--- config.mk ---
export PLATFORM = ihp-sg13g2
export DESIGN_NAME = alu_exec_unit
export DESIGN_NICKNAME = d
export VERILOG_FILES = /design/src/rtl/alu_exec_unit.sv
export SDC_FILE = /design/constraint.sdc
export NUM_CORES = 1
export LEC_CHECK = 0
export ABC_AREA = 1
export BUFFER_PORTS_ARGS = -buffer_cell sg13g2_buf_2
export CAP_MARGIN = 25
export CORE_ASPECT_RATIO = 0.75
export CORE_UTILIZATION = 30
export DETAILED_ROUTE_END_ITERATION = 8
export GPL_TIMING_DRIVEN = 0
export SYNTH_ARGS = -nofsm -noshare
export SYNTH_HDL_FRONTEND = slang
export SYNTH_SLANG_ARGS = --single-unit
--- constraint.sdc ---
create_clock -name clk -period 2.1 [get_ports clk]
set_input_delay 0.21 -clock clk [delete_from_list [all_inputs] [get_ports clk]]
set_output_delay 0.21 -clock clk [all_outputs]
set_load 0.01 [all_outputs]
--- src/rtl/alu_exec_unit.sv ---
// EX-stage ALU: single-cycle arithmetic/logic ops plus SLL/SRL/SRA on a shared 1-bit shifter.
// Latency: non-shift (or shamt=0) result valid the cycle after accept; shifts valid shamt cycles after accept.
// Backpressure: o_ready only in IDLE; result held in DONE (o_valid=1) until i_ready, inputs ignored meanwhile.
module alu_exec_unit #(
  parameter int DATA_W = 32,
  parameter int CTRL_W = 4
) (
  input  logic              clk,
  input  logic              rst_n,
  input  logic              i_valid,
  output logic              o_ready,
  input  logic [CTRL_W-1:0] i_alu_control,
  input  logic [DATA_W-1:0] i_operand_a,
  input  logic [DATA_W-1:0] i_operand_b,
  input  logic [4:0]        i_shamt,
  output logic              o_valid,
  input  logic              i_ready,
  output logic [DATA_W-1:0] o_result,
  output logic              o_zero
);

  // alu_control encodings; codes outside this set execute as ADD
  localparam logic [CTRL_W-1:0] ALU_AND    = 4'h0;
  localparam logic [CTRL_W-1:0] ALU_OR     = 4'h1;
  localparam logic [CTRL_W-1:0] ALU_ADD    = 4'h2;
  localparam logic [CTRL_W-1:0] ALU_XOR    = 4'h3;
  localparam logic [CTRL_W-1:0] ALU_NOR    = 4'h4;
  localparam logic [CTRL_W-1:0] ALU_SLTU   = 4'h5;
  localparam logic [CTRL_W-1:0] ALU_SUB    = 4'h6;
  localparam logic [CTRL_W-1:0] ALU_SLT    = 4'h7;
  localparam logic [CTRL_W-1:0] ALU_SLL    = 4'h8;
  localparam logic [CTRL_W-1:0] ALU_SRL    = 4'h9;
  localparam logic [CTRL_W-1:0] ALU_SRA    = 4'hA;
  localparam logic [CTRL_W-1:0] ALU_LUI    = 4'hB;
  localparam logic [CTRL_W-1:0] ALU_BYPASS = 4'hC;

  typedef enum logic [1:0] {S_IDLE, S_BUSY, S_DONE} state_t;

  state_t            state_q, state_d;
  logic [DATA_W-1:0] work_q, work_d;   // shift working register, doubles as the result register
  logic [4:0]        cnt_q, cnt_d;     // shifts still to perform while BUSY
  logic [CTRL_W-1:0] kind_q, kind_d;   // latched op code for the shift direction

  logic [DATA_W-1:0] alu_res;
  logic [DATA_W-1:0] shift_src;
  logic [DATA_W-1:0] shifted;
  logic [CTRL_W-1:0] shift_kind;
  logic              is_shift;

  // single-cycle ALU result from the live request operands
  always_comb begin
    alu_res = i_operand_a + i_operand_b;
    case (i_alu_control)
      ALU_AND:    alu_res = i_operand_a & i_operand_b;
      ALU_OR:     alu_res = i_operand_a | i_operand_b;
      ALU_XOR:    alu_res = i_operand_a ^ i_operand_b;
      ALU_NOR:    alu_res = ~(i_operand_a | i_operand_b);
      ALU_SUB:    alu_res = i_operand_a - i_operand_b;
      ALU_SLT:    alu_res = {{(DATA_W-1){1'b0}}, ($signed(i_operand_a) < $signed(i_operand_b))};
      ALU_SLTU:   alu_res = {{(DATA_W-1){1'b0}}, (i_operand_a < i_operand_b)};
      ALU_LUI:    alu_res = i_operand_b << 16;
      ALU_BYPASS: alu_res = i_operand_a;
      default:    alu_res = i_operand_a + i_operand_b;
    endcase
  end

  // shared 1-bit shifter: fed by operand B on the accept edge, by the working register while BUSY
  always_comb begin
    shift_src  = (state_q == S_IDLE) ? i_operand_b : work_q;
    shift_kind = (state_q == S_IDLE) ? i_alu_control : kind_q;
    case (shift_kind)
      ALU_SRL: shifted = {1'b0, shift_src[DATA_W-1:1]};
      ALU_SRA: shifted = {shift_src[DATA_W-1], shift_src[DATA_W-1:1]};
      default: shifted = {shift_src[DATA_W-2:0], 1'b0};
    endcase
  end

  assign is_shift = (i_alu_control == ALU_SLL) || (i_alu_control == ALU_SRL) ||
                    (i_alu_control == ALU_SRA);

  // next-state: the accept edge performs the first shift so the result lands shamt cycles later
  always_comb begin
    state_d = state_q;
    work_d  = work_q;
    cnt_d   = cnt_q;
    kind_d  = kind_q;
    case (state_q)
      S_IDLE: begin
        if (i_valid) begin
          kind_d = i_alu_control;
          if (!is_shift) begin
            work_d  = alu_res;
            state_d = S_DONE;
          end else if (i_shamt == 5'd0) begin
            work_d  = i_operand_b;
            state_d = S_DONE;
          end else begin
            work_d  = shifted;
            cnt_d   = i_shamt - 5'd1;
            state_d = (i_shamt == 5'd1) ? S_DONE : S_BUSY;
          end
        end
      end
      S_BUSY: begin
        work_d = shifted;
        cnt_d  = cnt_q - 5'd1;
        if (cnt_q == 5'd1) state_d = S_DONE;
      end
      S_DONE: begin
        if (i_ready) state_d = S_IDLE;
      end
      default: state_d = S_IDLE;
    endcase
  end

  // state registers with synchronous active-low reset
  always_ff @(posedge clk) begin
    if (!rst_n) begin
      state_q <= S_IDLE;
      work_q  <= '0;
      cnt_q   <= '0;
      kind_q  <= '0;
    end else begin
      state_q <= state_d;
      work_q  <= work_d;
      cnt_q   <= cnt_d;
      kind_q  <= kind_d;
    end
  end

  assign o_ready  = (state_q == S_IDLE);
  assign o_valid  = (state_q == S_DONE);
  assign o_result = work_q;
  assign o_zero   = (work_q == '0);

endmodule

==> results.toml, run 1 <==
[routing]
vias = 12110
metal2_length_mm = 23.20
dr_wl_metal4_mm = 4.414
drc = 0
wl_metal3_mm = 27.82
drt_iter0_markers = 1018
antenna_left = 0
viasPerCell = 6.276
post_drt_wl_per_cell_um = 30.68
wirelength_mm = 59.18
drt_pre_antenna_iters = 5

[floorplan]
chipWidth_um = 290.5
die_area_mm2 = 0.06581
io_pins = 112
start_util_pct = 30.48
core_area_mm2 = 0.04817
nWellTaps = 0
die_h_um = 226.6
rows = 50

[synthesis]
yosysTopAreaCellShare_pct = 14.35
synth_warnings = 1
syn_area_mm2 = 0.01468
ys_top_cells_by_area = "dfrbpq_1 14%, nand2_1 13%, a21oi_1 9.5%, o21ai_1 9.3%, nor2_1 8.9%"
syn_inst = 1487
seq_area_frac_synth_pct = 14.35
ys_ff_latch = 43
yosysTopAreaCell = "dfrbpq_1"
synth.avg_cell_area_um2 = 9.874
ys.flop_type = "dfrbpq_1"
yosysUniqueCellTypes = 33

[worst_setup_path]
arrival_ps = 2630
worst-path-max-fanout = 4
start_kind = "input port"
crit_family = "simple AND/OR/NAND/NOR gates"
crit_top_cell = "nand2_2"
worstSetupStartpoint = "i_operand_b[1]"
path_buf_inv = 5
critical_path_class = "input port to register"
critPathMaxStageDelay_ps = 140
critPathRequiredTime_ps = 2180
crit_slowest_cell = "nand3_1"
r2r-start = "state_q[1]"
endpoint_kind = "register"

[clock_network]
clk_pin_slew_worst_paths_ps = 30
clockRootBuffer = "buf_8"
cts_buffer_depth = 2
h-tree-depth = 3
cts_tree = "done"
clock-sinks = 43
clkLatencyLatePin_ps = 210
cts_made_buffers = 9

[global_route]
groute.usage.overall_pct = 11.86
grtUsagemetal2_pct = 23.74
antenna_found_initial = 0
grt_pass1_wl_mm = 87.90
grt.busiest_layer = "Metal2"
grt_overflow = 0
grt_pass1_vias = 12120
grt_max_degree = 9
metal4_usage_pct = 1.021
use_metal3_pct = 20.27

[finish]
final_nets = 2003
drive_gt1_share_pct = 19.39
fillCellCount = 3321
multiInputGateArea_mm2 = 0.01069
area_growth_pct = 29.77
regArea_mm2 = 0.002107
antenna_cells = 0
final_common_cell = "buf_1"
design_area_mm2 = 0.01905
final_cell_mix = "289 x buf_1, 222 x nand2_1, 198 x inv_1, 180 x nor2_1, 150 x o21ai_1"

[timing]
relSlewSlack_pct = 84.76
tightest_slew_ps = 382.1
final.min_clock_period_ps = 2553
setup_viol = 20
layout_setup_ws_ps = -453.2
slew_violations = 0
rsz0062_at_grt = "yes"
finClkSkew_ps = 3.187
finalHoldViolCount = 0
fmax_mhz = 391.7
tns_ps = -5066
whs_ps = 185.9
fanout_violations = 0
fin_crit_sh_pct = 121.6

[hold_path]
min_path_type = "input port to register"
hp-start = "rst_n"

[run_status]
status = "finished, violations left"
failed_checks = "setup timing"

[placement]
dp_hpwl_mm = 47.48
place_ws_ps = -659.3
portBuffers = 99
globalplace.congestion = 0.5626
dpl_cell_area_mm2 = 0.01636

[pwr]
ir_drop_mv = 8.816
total_power_mw = 4.053
power_density_mw_per_mm2 = 212.7
p_leak_nw = 1888

[job]
drv_cap = 0
-- cells in the mapped netlist (17+ instances only) --
master,n
nor2_2,21
nand2b_1,35
a221oi_1,29
buf_8,17
buf_1,51
nor4_1,20
nor2b_1,18
nand2_1,255
a22oi_1,53
nand3_1,85
nor2_1,181
xnor2_1,22
nand2_2,76
inv_1,198
a21oi_1,154
o21ai_1,150
dfrbpq_1,43
-- per-stage QoR --
step,utilization [%],std cells
after CTS,40.37,2043
after global placement,33.07,1628
after detailed placement,33.96,1687
after global routing,39.55,1929
after floorplan,-,1529
final,39.55,1929
-- logic make-up after synthesis --
logic type | synth area share [%]
XOR/XNOR | 2.175
buffers and inverters | 14.76
AND/OR/NAND/NOR | 41.44
AO/OA/AOI/OAI | 27.23
other | 0.04944
flip-flops | 14.35
-- registers in the layout, summed over array words and instances, names as in the netlist --
name / flops
o_result: 32
cnt_q: 5
kind_q: 4
state_q: 2
-- where the power goes --
group	internal (mW)	switching, mW
Combinational	0.728	1.17
Clock	0.591	0.286
Sequential	1.22	0.0573
Total	2.54	1.51
-- layout make-up --
| cell class | instances | area share, % |
|---|---|---|
| Sequential cell | 43 | 11.06 |
| Timing Repair Buffer | 387 | 17.53 |
| Clock inverter | 5 | 0.1428 |
| Clock buffer | 9 | 2.028 |
| Buffer | 74 | 4.847 |
| Inverter | 216 | 6.637 |
| Tie cell | 43 | 1.638 |
| Multi-Input combinational cell | 1152 | 56.12 |
-- worst paths after layout --
| path | endpoint | slack, ps | depth (start not counted) |
|---|---|---|---|
| setup / recovery | o_result[29] | -450 | 34 |
| hold / removal | kind_q[1] | 190 | 3 |
| setup reg to reg | o_result[16] | 40 | 16 |
| hold reg to reg | kind_q[1] | 300 | 2 |
-- per-layer routing --
layer | part of all wire, % | vias up
Metal4 | 7.5 | 121
Metal1 | - | 5781
Metal5 | 6.3 | -
Metal2 | 39 | 5393
Metal3 | 47 | 812
-- worst reg2reg max path: cells and delay by family, from the launching register on --
kind                      cells  stage delay [ps]
buffers and inverters         6              750
DFF                           1              190
and+or+nand+nor               4              310
AOI/OAI and AO/OA             5              510
xor gates and xnor gates      1              150
-- what timing repair did --
item,4_1_cts,5_1_grt
pin swaps,40,58
setup buffers,401,43
endpoints found under the setup margin,32,34
hold buffers,0,0
resized for setup,40,92
Note: power is estimated with default switching activity, not from simulation.
==> inputs of run 2 (changes only) <==
Settings changed: CELL_PAD_IN_SITES_DETAIL_PLACEMENT set to 1, CELL_PAD_IN_SITES_GLOBAL_PLACEMENT set to 1, PLACE_DENSITY_LB_ADDON set to 0.1.
==> run 2 against run 1 <==
Effect of this change: the run still ends with setup timing unresolved; clock-buffer cell count stayed put; worst hold slack gained 34 ps; highest routed layer unchanged; critical path type unchanged; largest power group unchanged; combinational power grew 3%; die area is the same; sequential power is essentially flat; critical path depth unchanged; sequential cell count is the same; sequential share of layout area about the same; non-clock buffer count shrank 4.
==> results.toml, run 2 (synthesis gave the netlist of run 1 again) <==
[timing]
finClkSkew_ps = 3.306
fanout_violations = 0
relSlewSlack_pct = 81.32
finalHoldViolCount = 0
tightest_slew_ps = 468.4
fin_crit_sh_pct = 131.4
final.min_clock_period_ps = 2759
fmax_mhz = 362.5
layout_setup_ws_ps = -658.6
setup_viol = 25
rsz0062_at_grt = "yes"
tns_ps = -9474
slew_violations = 0

[floorplan]
die_area_mm2 = 0.06581
io_pins = 112
start_util_pct = 30.48
chipWidth_um = 290.5
core_area_mm2 = 0.04817
nWellTaps = 0
rows = 50
die_h_um = 226.6

[global_route]
groute.usage.overall_pct = 15.07
grt_pass1_vias = 13510
grt_pass1_wl_mm = 108.8
grt_overflow = 0
grt_max_degree = 9
antenna_found_initial = 0

[pwr]
power_density_mw_per_mm2 = 199.3
swShare_pct = 40.29
seqPwrFrac_pct = 33.8
total_power_mw = 3.788
p_comb_share_pct = 51.5
p_int_mw = 2.260
power.switching_mw = 1.526
p_leak_nw = 1712
ir_drop_mv = 2.863
p_clk_share_pct = 14.8

[finish]
largest_register_ffs = 32
stdcell_count = 1925
area_growth_pct = 29.47
final_cell_mix = "271 x buf_1, 214 x nand2_1, 195 x inv_1, 177 x nor2_1, 150 x o21ai_1"
final_common_cell = "buf_1"
final_nets = 1999
antenna_cells = 0
drive_gt1_share_pct = 20.68

[worst_setup_path]
worst-path-max-fanout = 3
crit_top_cell = "nand2_2"
endpoint_kind = "register"
critPathMaxStageDelay_ps = 160
crit_slowest_cell = "nand3_1"
arrival_ps = 2810
start_kind = "input port"
critical_path_class = "input port to register"
critPathRequiredTime_ps = 2150

[routing]
viasPerCell = 6.312
vias = 12150
drc = 0
drt_pre_antenna_iters = 4
wirelength_mm = 70.65
post_drt_wl_per_cell_um = 36.70
antenna_left = 0
drt_iter0_markers = 921

[run_status]
failed_checks = "setup timing"
status = "finished, violations left"

[clock_network]
clk_pin_slew_worst_paths_ps = 30
clkLatencyLatePin_ps = 180
h-tree-depth = 3
clockRootBuffer = "buf_8"
cts_hold_buf = 0
cts_buffer_depth = 2
cts_tree = "done"
clock-sinks = 43
cts_made_buffers = 9

[placement]
place_ws_ps = -783.0
globalplace.congestion = 0.4942
dp_hpwl_mm = 52.47
portBuffers = 99
dp.cells = 1687

[job]
drv_cap = 0

[hold_path]
min_path_type = "input port to register"
[run 2: path summary, 6_finish.rpt]
kind,startpoint,endpoint,slack [ps],cells after the start
max reg2reg,state_q[0],o_result[26],70,15
max,i_operand_b[1],o_result[0],-660,34
min reg2reg,kind_q[1],kind_q[1],290,2
min,rst_n,kind_q[1],220,3
[run 2: repair_timing]
item	CTS	global route
endpoints found under the setup margin	33	33
pin swaps	42	60
cloned	0	0
resized for setup	56	119
setup buffers	501	70
[run 2: metrics by stage]
| stage | hold slack, ps | utilization, % | instance area (µm²) |
|---|---|---|---|
| 3_3_place_gp | 278.0 | 33.07 | 15930 |
| 5_1_grt | 205.2 | 39.46 | 19010 |
| 2_1_floorplan | 266.2 | - | 15030 |
| 4_1_cts | 209.2 | 41.64 | 20060 |
| 6_report | 219.9 | 39.46 | 19010 |
| 3_5_place_dp | 283.4 | 33.96 | 16360 |
[run 2: per-layer routing]
layer / up-vias / global-route usage, % / routed length (µm)
Metal1: 5780 / - / -
Metal2: 5751 / 32.33 / 30670
Metal3: 592 / 24.81 / 33790
Metal4: 28 / 3.978 / 5595
Metal5: - / 0.3072 / 596
[run 2: area by class of cell]
| type | instances | area [µm²] |
|---|---|---|
| Fill cell | 3938 | 29160 |
| Timing Repair Buffer | 383 | 3413 |
| Tie cell | 43 | 312.1 |
| Clock buffer | 9 | 212.3 |
| Multi-Input combinational cell | 1152 | 10720 |
| Sequential cell | 43 | 2107 |
| Inverter | 216 | 1288 |
| Clock inverter | 5 | 27.22 |
| Buffer | 74 | 934.4 |
[run 2: critical path, delay by kind of cell]
kind                   cells  cell delay, ps
and+or+nand+nor           28            2090
AOI/OAI and AO/OA          3             270
buffers and inverters      3             200
[run 2: power by group through the flow]
stage	Combinational [mW]	Clock, mW	Sequential (mW)
4_1_cts	1.89	0.570	1.28
2_1_floorplan	0.997	0	1.28
6_report	1.95	0.559	1.28
3_5_place_dp	1.59	0	1.29
3_3_place_gp	1.52	0	1.29
5_1_grt	2.14	0.602	1.29
==> inputs of run 3 (changes only) <==
Settings changed: CELL_PAD_IN_SITES_DETAIL_PLACEMENT 1 to not set, CELL_PAD_IN_SITES_GLOBAL_PLACEMENT 1 to not set, CORE_UTILIZATION 30 to 57, PLACE_DENSITY set to 0.81, PLACE_DENSITY_LB_ADDON 0.1 to not set.
==> run 3 against run 2 <==
Effect of this change: the run still ends with setup timing unresolved; worst setup slack improved by 9.9 ps; via count increased by 16%; critical endpoint unchanged; largest cell class unchanged; sequential cell count is the same; die area fell by 42%.
==> results.toml, run 3 (synthesis gave the netlist of run 1 again) <==
[timing]
tightest_slew_ps = 436.2
layout_setup_ws_ps = -648.7
finalHoldViolCount = 0
relSlewSlack_pct = 82.60
tns_ps = -8934
fanout_violations = 0
final.min_clock_period_ps = 2749
finClkSkew_ps = 4.051
setup_viol = 24
whs_ps = 225.7
slew_violations = 0
fmax_mhz = 363.8
rsz0062_at_grt = "yes"
fin_crit_sh_pct = 130.9

[clock_network]
clk_pin_slew_worst_paths_ps = 30
clock-sinks = 43
h-tree-depth = 3
cts_buffer_depth = 2
cts_made_buffers = 9
clkLatencyLatePin_ps = 180
cts_tree = "done"
clockRootBuffer = "buf_8"

[worst_setup_path]
endpoint_kind = "register"
crit_slowest_cell = "nand3_1"
worst-path-max-fanout = 4
critical_path_class = "input port to register"
critPathRequiredTime_ps = 2150
r2r-start = "state_q[1]"
critPathMaxStageDelay_ps = 150
worstSetupStartpoint = "i_operand_a[1]"
start_kind = "input port"
crit_top_cell = "nand2_2"
arrival_ps = 2800

[floorplan]
start_util_pct = 58.38
core_area_mm2 = 0.02515
chipWidth_um = 220.3
die_h_um = 174.0
rows = 36
io_pins = 112
die_area_mm2 = 0.03833
nWellTaps = 0

[placement]
place_ws_ps = -663.3
portBuffers = 99
globalplace.congestion = 0.6008
dp_hpwl_mm = 41.64

[finish]
antenna_cells = 0
final_nets = 2032
drive_gt1_share_pct = 19.92
largest_register_ffs = 32
fin_util_pct = 76.23
final_cell_mix = "316 x buf_1, 214 x nand2_1, 197 x inv_1, 178 x nor2_1, 150 x o21ai_1"
final_common_cell = "buf_1"
area_growth_pct = 30.56

[global_route]
grt_pass1_vias = 13400
antenna_found_initial = 0
grt_overflow = 0
grt_max_degree = 9
groute.usage.overall_pct = 22.87
grt_pass1_wl_mm = 98.71

[hold_path]
hp-start = "rst_n"
min_path_type = "input port to register"

[routing]
wirelength_mm = 65.94
antenna_left = 0
vias = 14040
drc = 0
viasPerCell = 7.169
drt_pre_antenna_iters = 9
drt_iter0_markers = 1941
post_drt_wl_per_cell_um = 33.68

[pwr]
power_density_mw_per_mm2 = 201.0
ir_drop_mv = 8.211
p_leak_nw = 509.0

[job]
drv_cap = 0

[run_status]
failed_checks = "setup timing"
status = "finished, violations left"
-- run 3: cell count changes in the layout (fill, tap and decap cells not counted) --
cell,delta
buf_8,-3
a21oi_1,-8
nor2_2,-1
nor4_2,-1
nor4_1,+1
buf_1,+45
inv_2,+1
a21oi_2,+8
buf_4,-4
nor2_1,+1
inv_8,-1
inv_4,-2
buf_2,-5
inv_1,+2
-- run 3: per-stage QoR --
stage               total power, mW  instances  area (µm²)
finish                        3.853       1958       19170
global route                  4.005       1958       19170
CTS                           3.589       2070       19510
detailed placement            2.788       1687       16360
global placement              2.692       1628       15930
floorplan                     2.275       1529       15030
-- run 3: layout make-up --
type                       instances  area, µm²
inverter                         216       1266
multi-input combinational       1152      10740
clock buffer                       9      212.3
buffer                            74      950.7
tie                               43      312.1
sequential                        43       2107
clock inverter                     5      27.22
fill                            1179       5978
timing repair buffer             416       3549
-- run 3: critical path, delay by kind of cell --
kind	cells	cell delay, ps
AOI/OAI and AO/OA	3	270
and+or+nand+nor	28	2230
buffers and inverters	2	80
-- run 3: where the power goes --
part           internal (mW)  switching, mW
Clock                  0.322          0.235
Sequential              1.22         0.0625
Combinational          0.733           1.28
Total                   2.27           1.58
-- run 3: path summary, 6_finish.rpt --
kind,to,slack (ps),depth (start not counted)
min,kind_q[0],230,3
max reg2reg,o_result[4],50,15
min reg2reg,cnt_q[3],310,2
max,o_result[0],-650,33
-- run 3: timing repair --
item,4_1_cts,5_1_grt
pin swaps,45,62
resized for setup,41,113
hold buffers,0,0
endpoints found under the setup margin,32,37
hold endpoints to repair,0,0
setup buffers,416,111
-- run 3: routing by layer --
| metal | up-vias | wire [µm] | GRT usage (%) |
|---|---|---|---|
| Metal5 | - | 3192 | 1.604 |
| Metal4 | 438 | 14580 | 12.06 |
| Metal3 | 1834 | 25780 | 33.12 |
| Metal2 | 5931 | 22380 | 47.22 |
| Metal1 | 5834 | - | - |
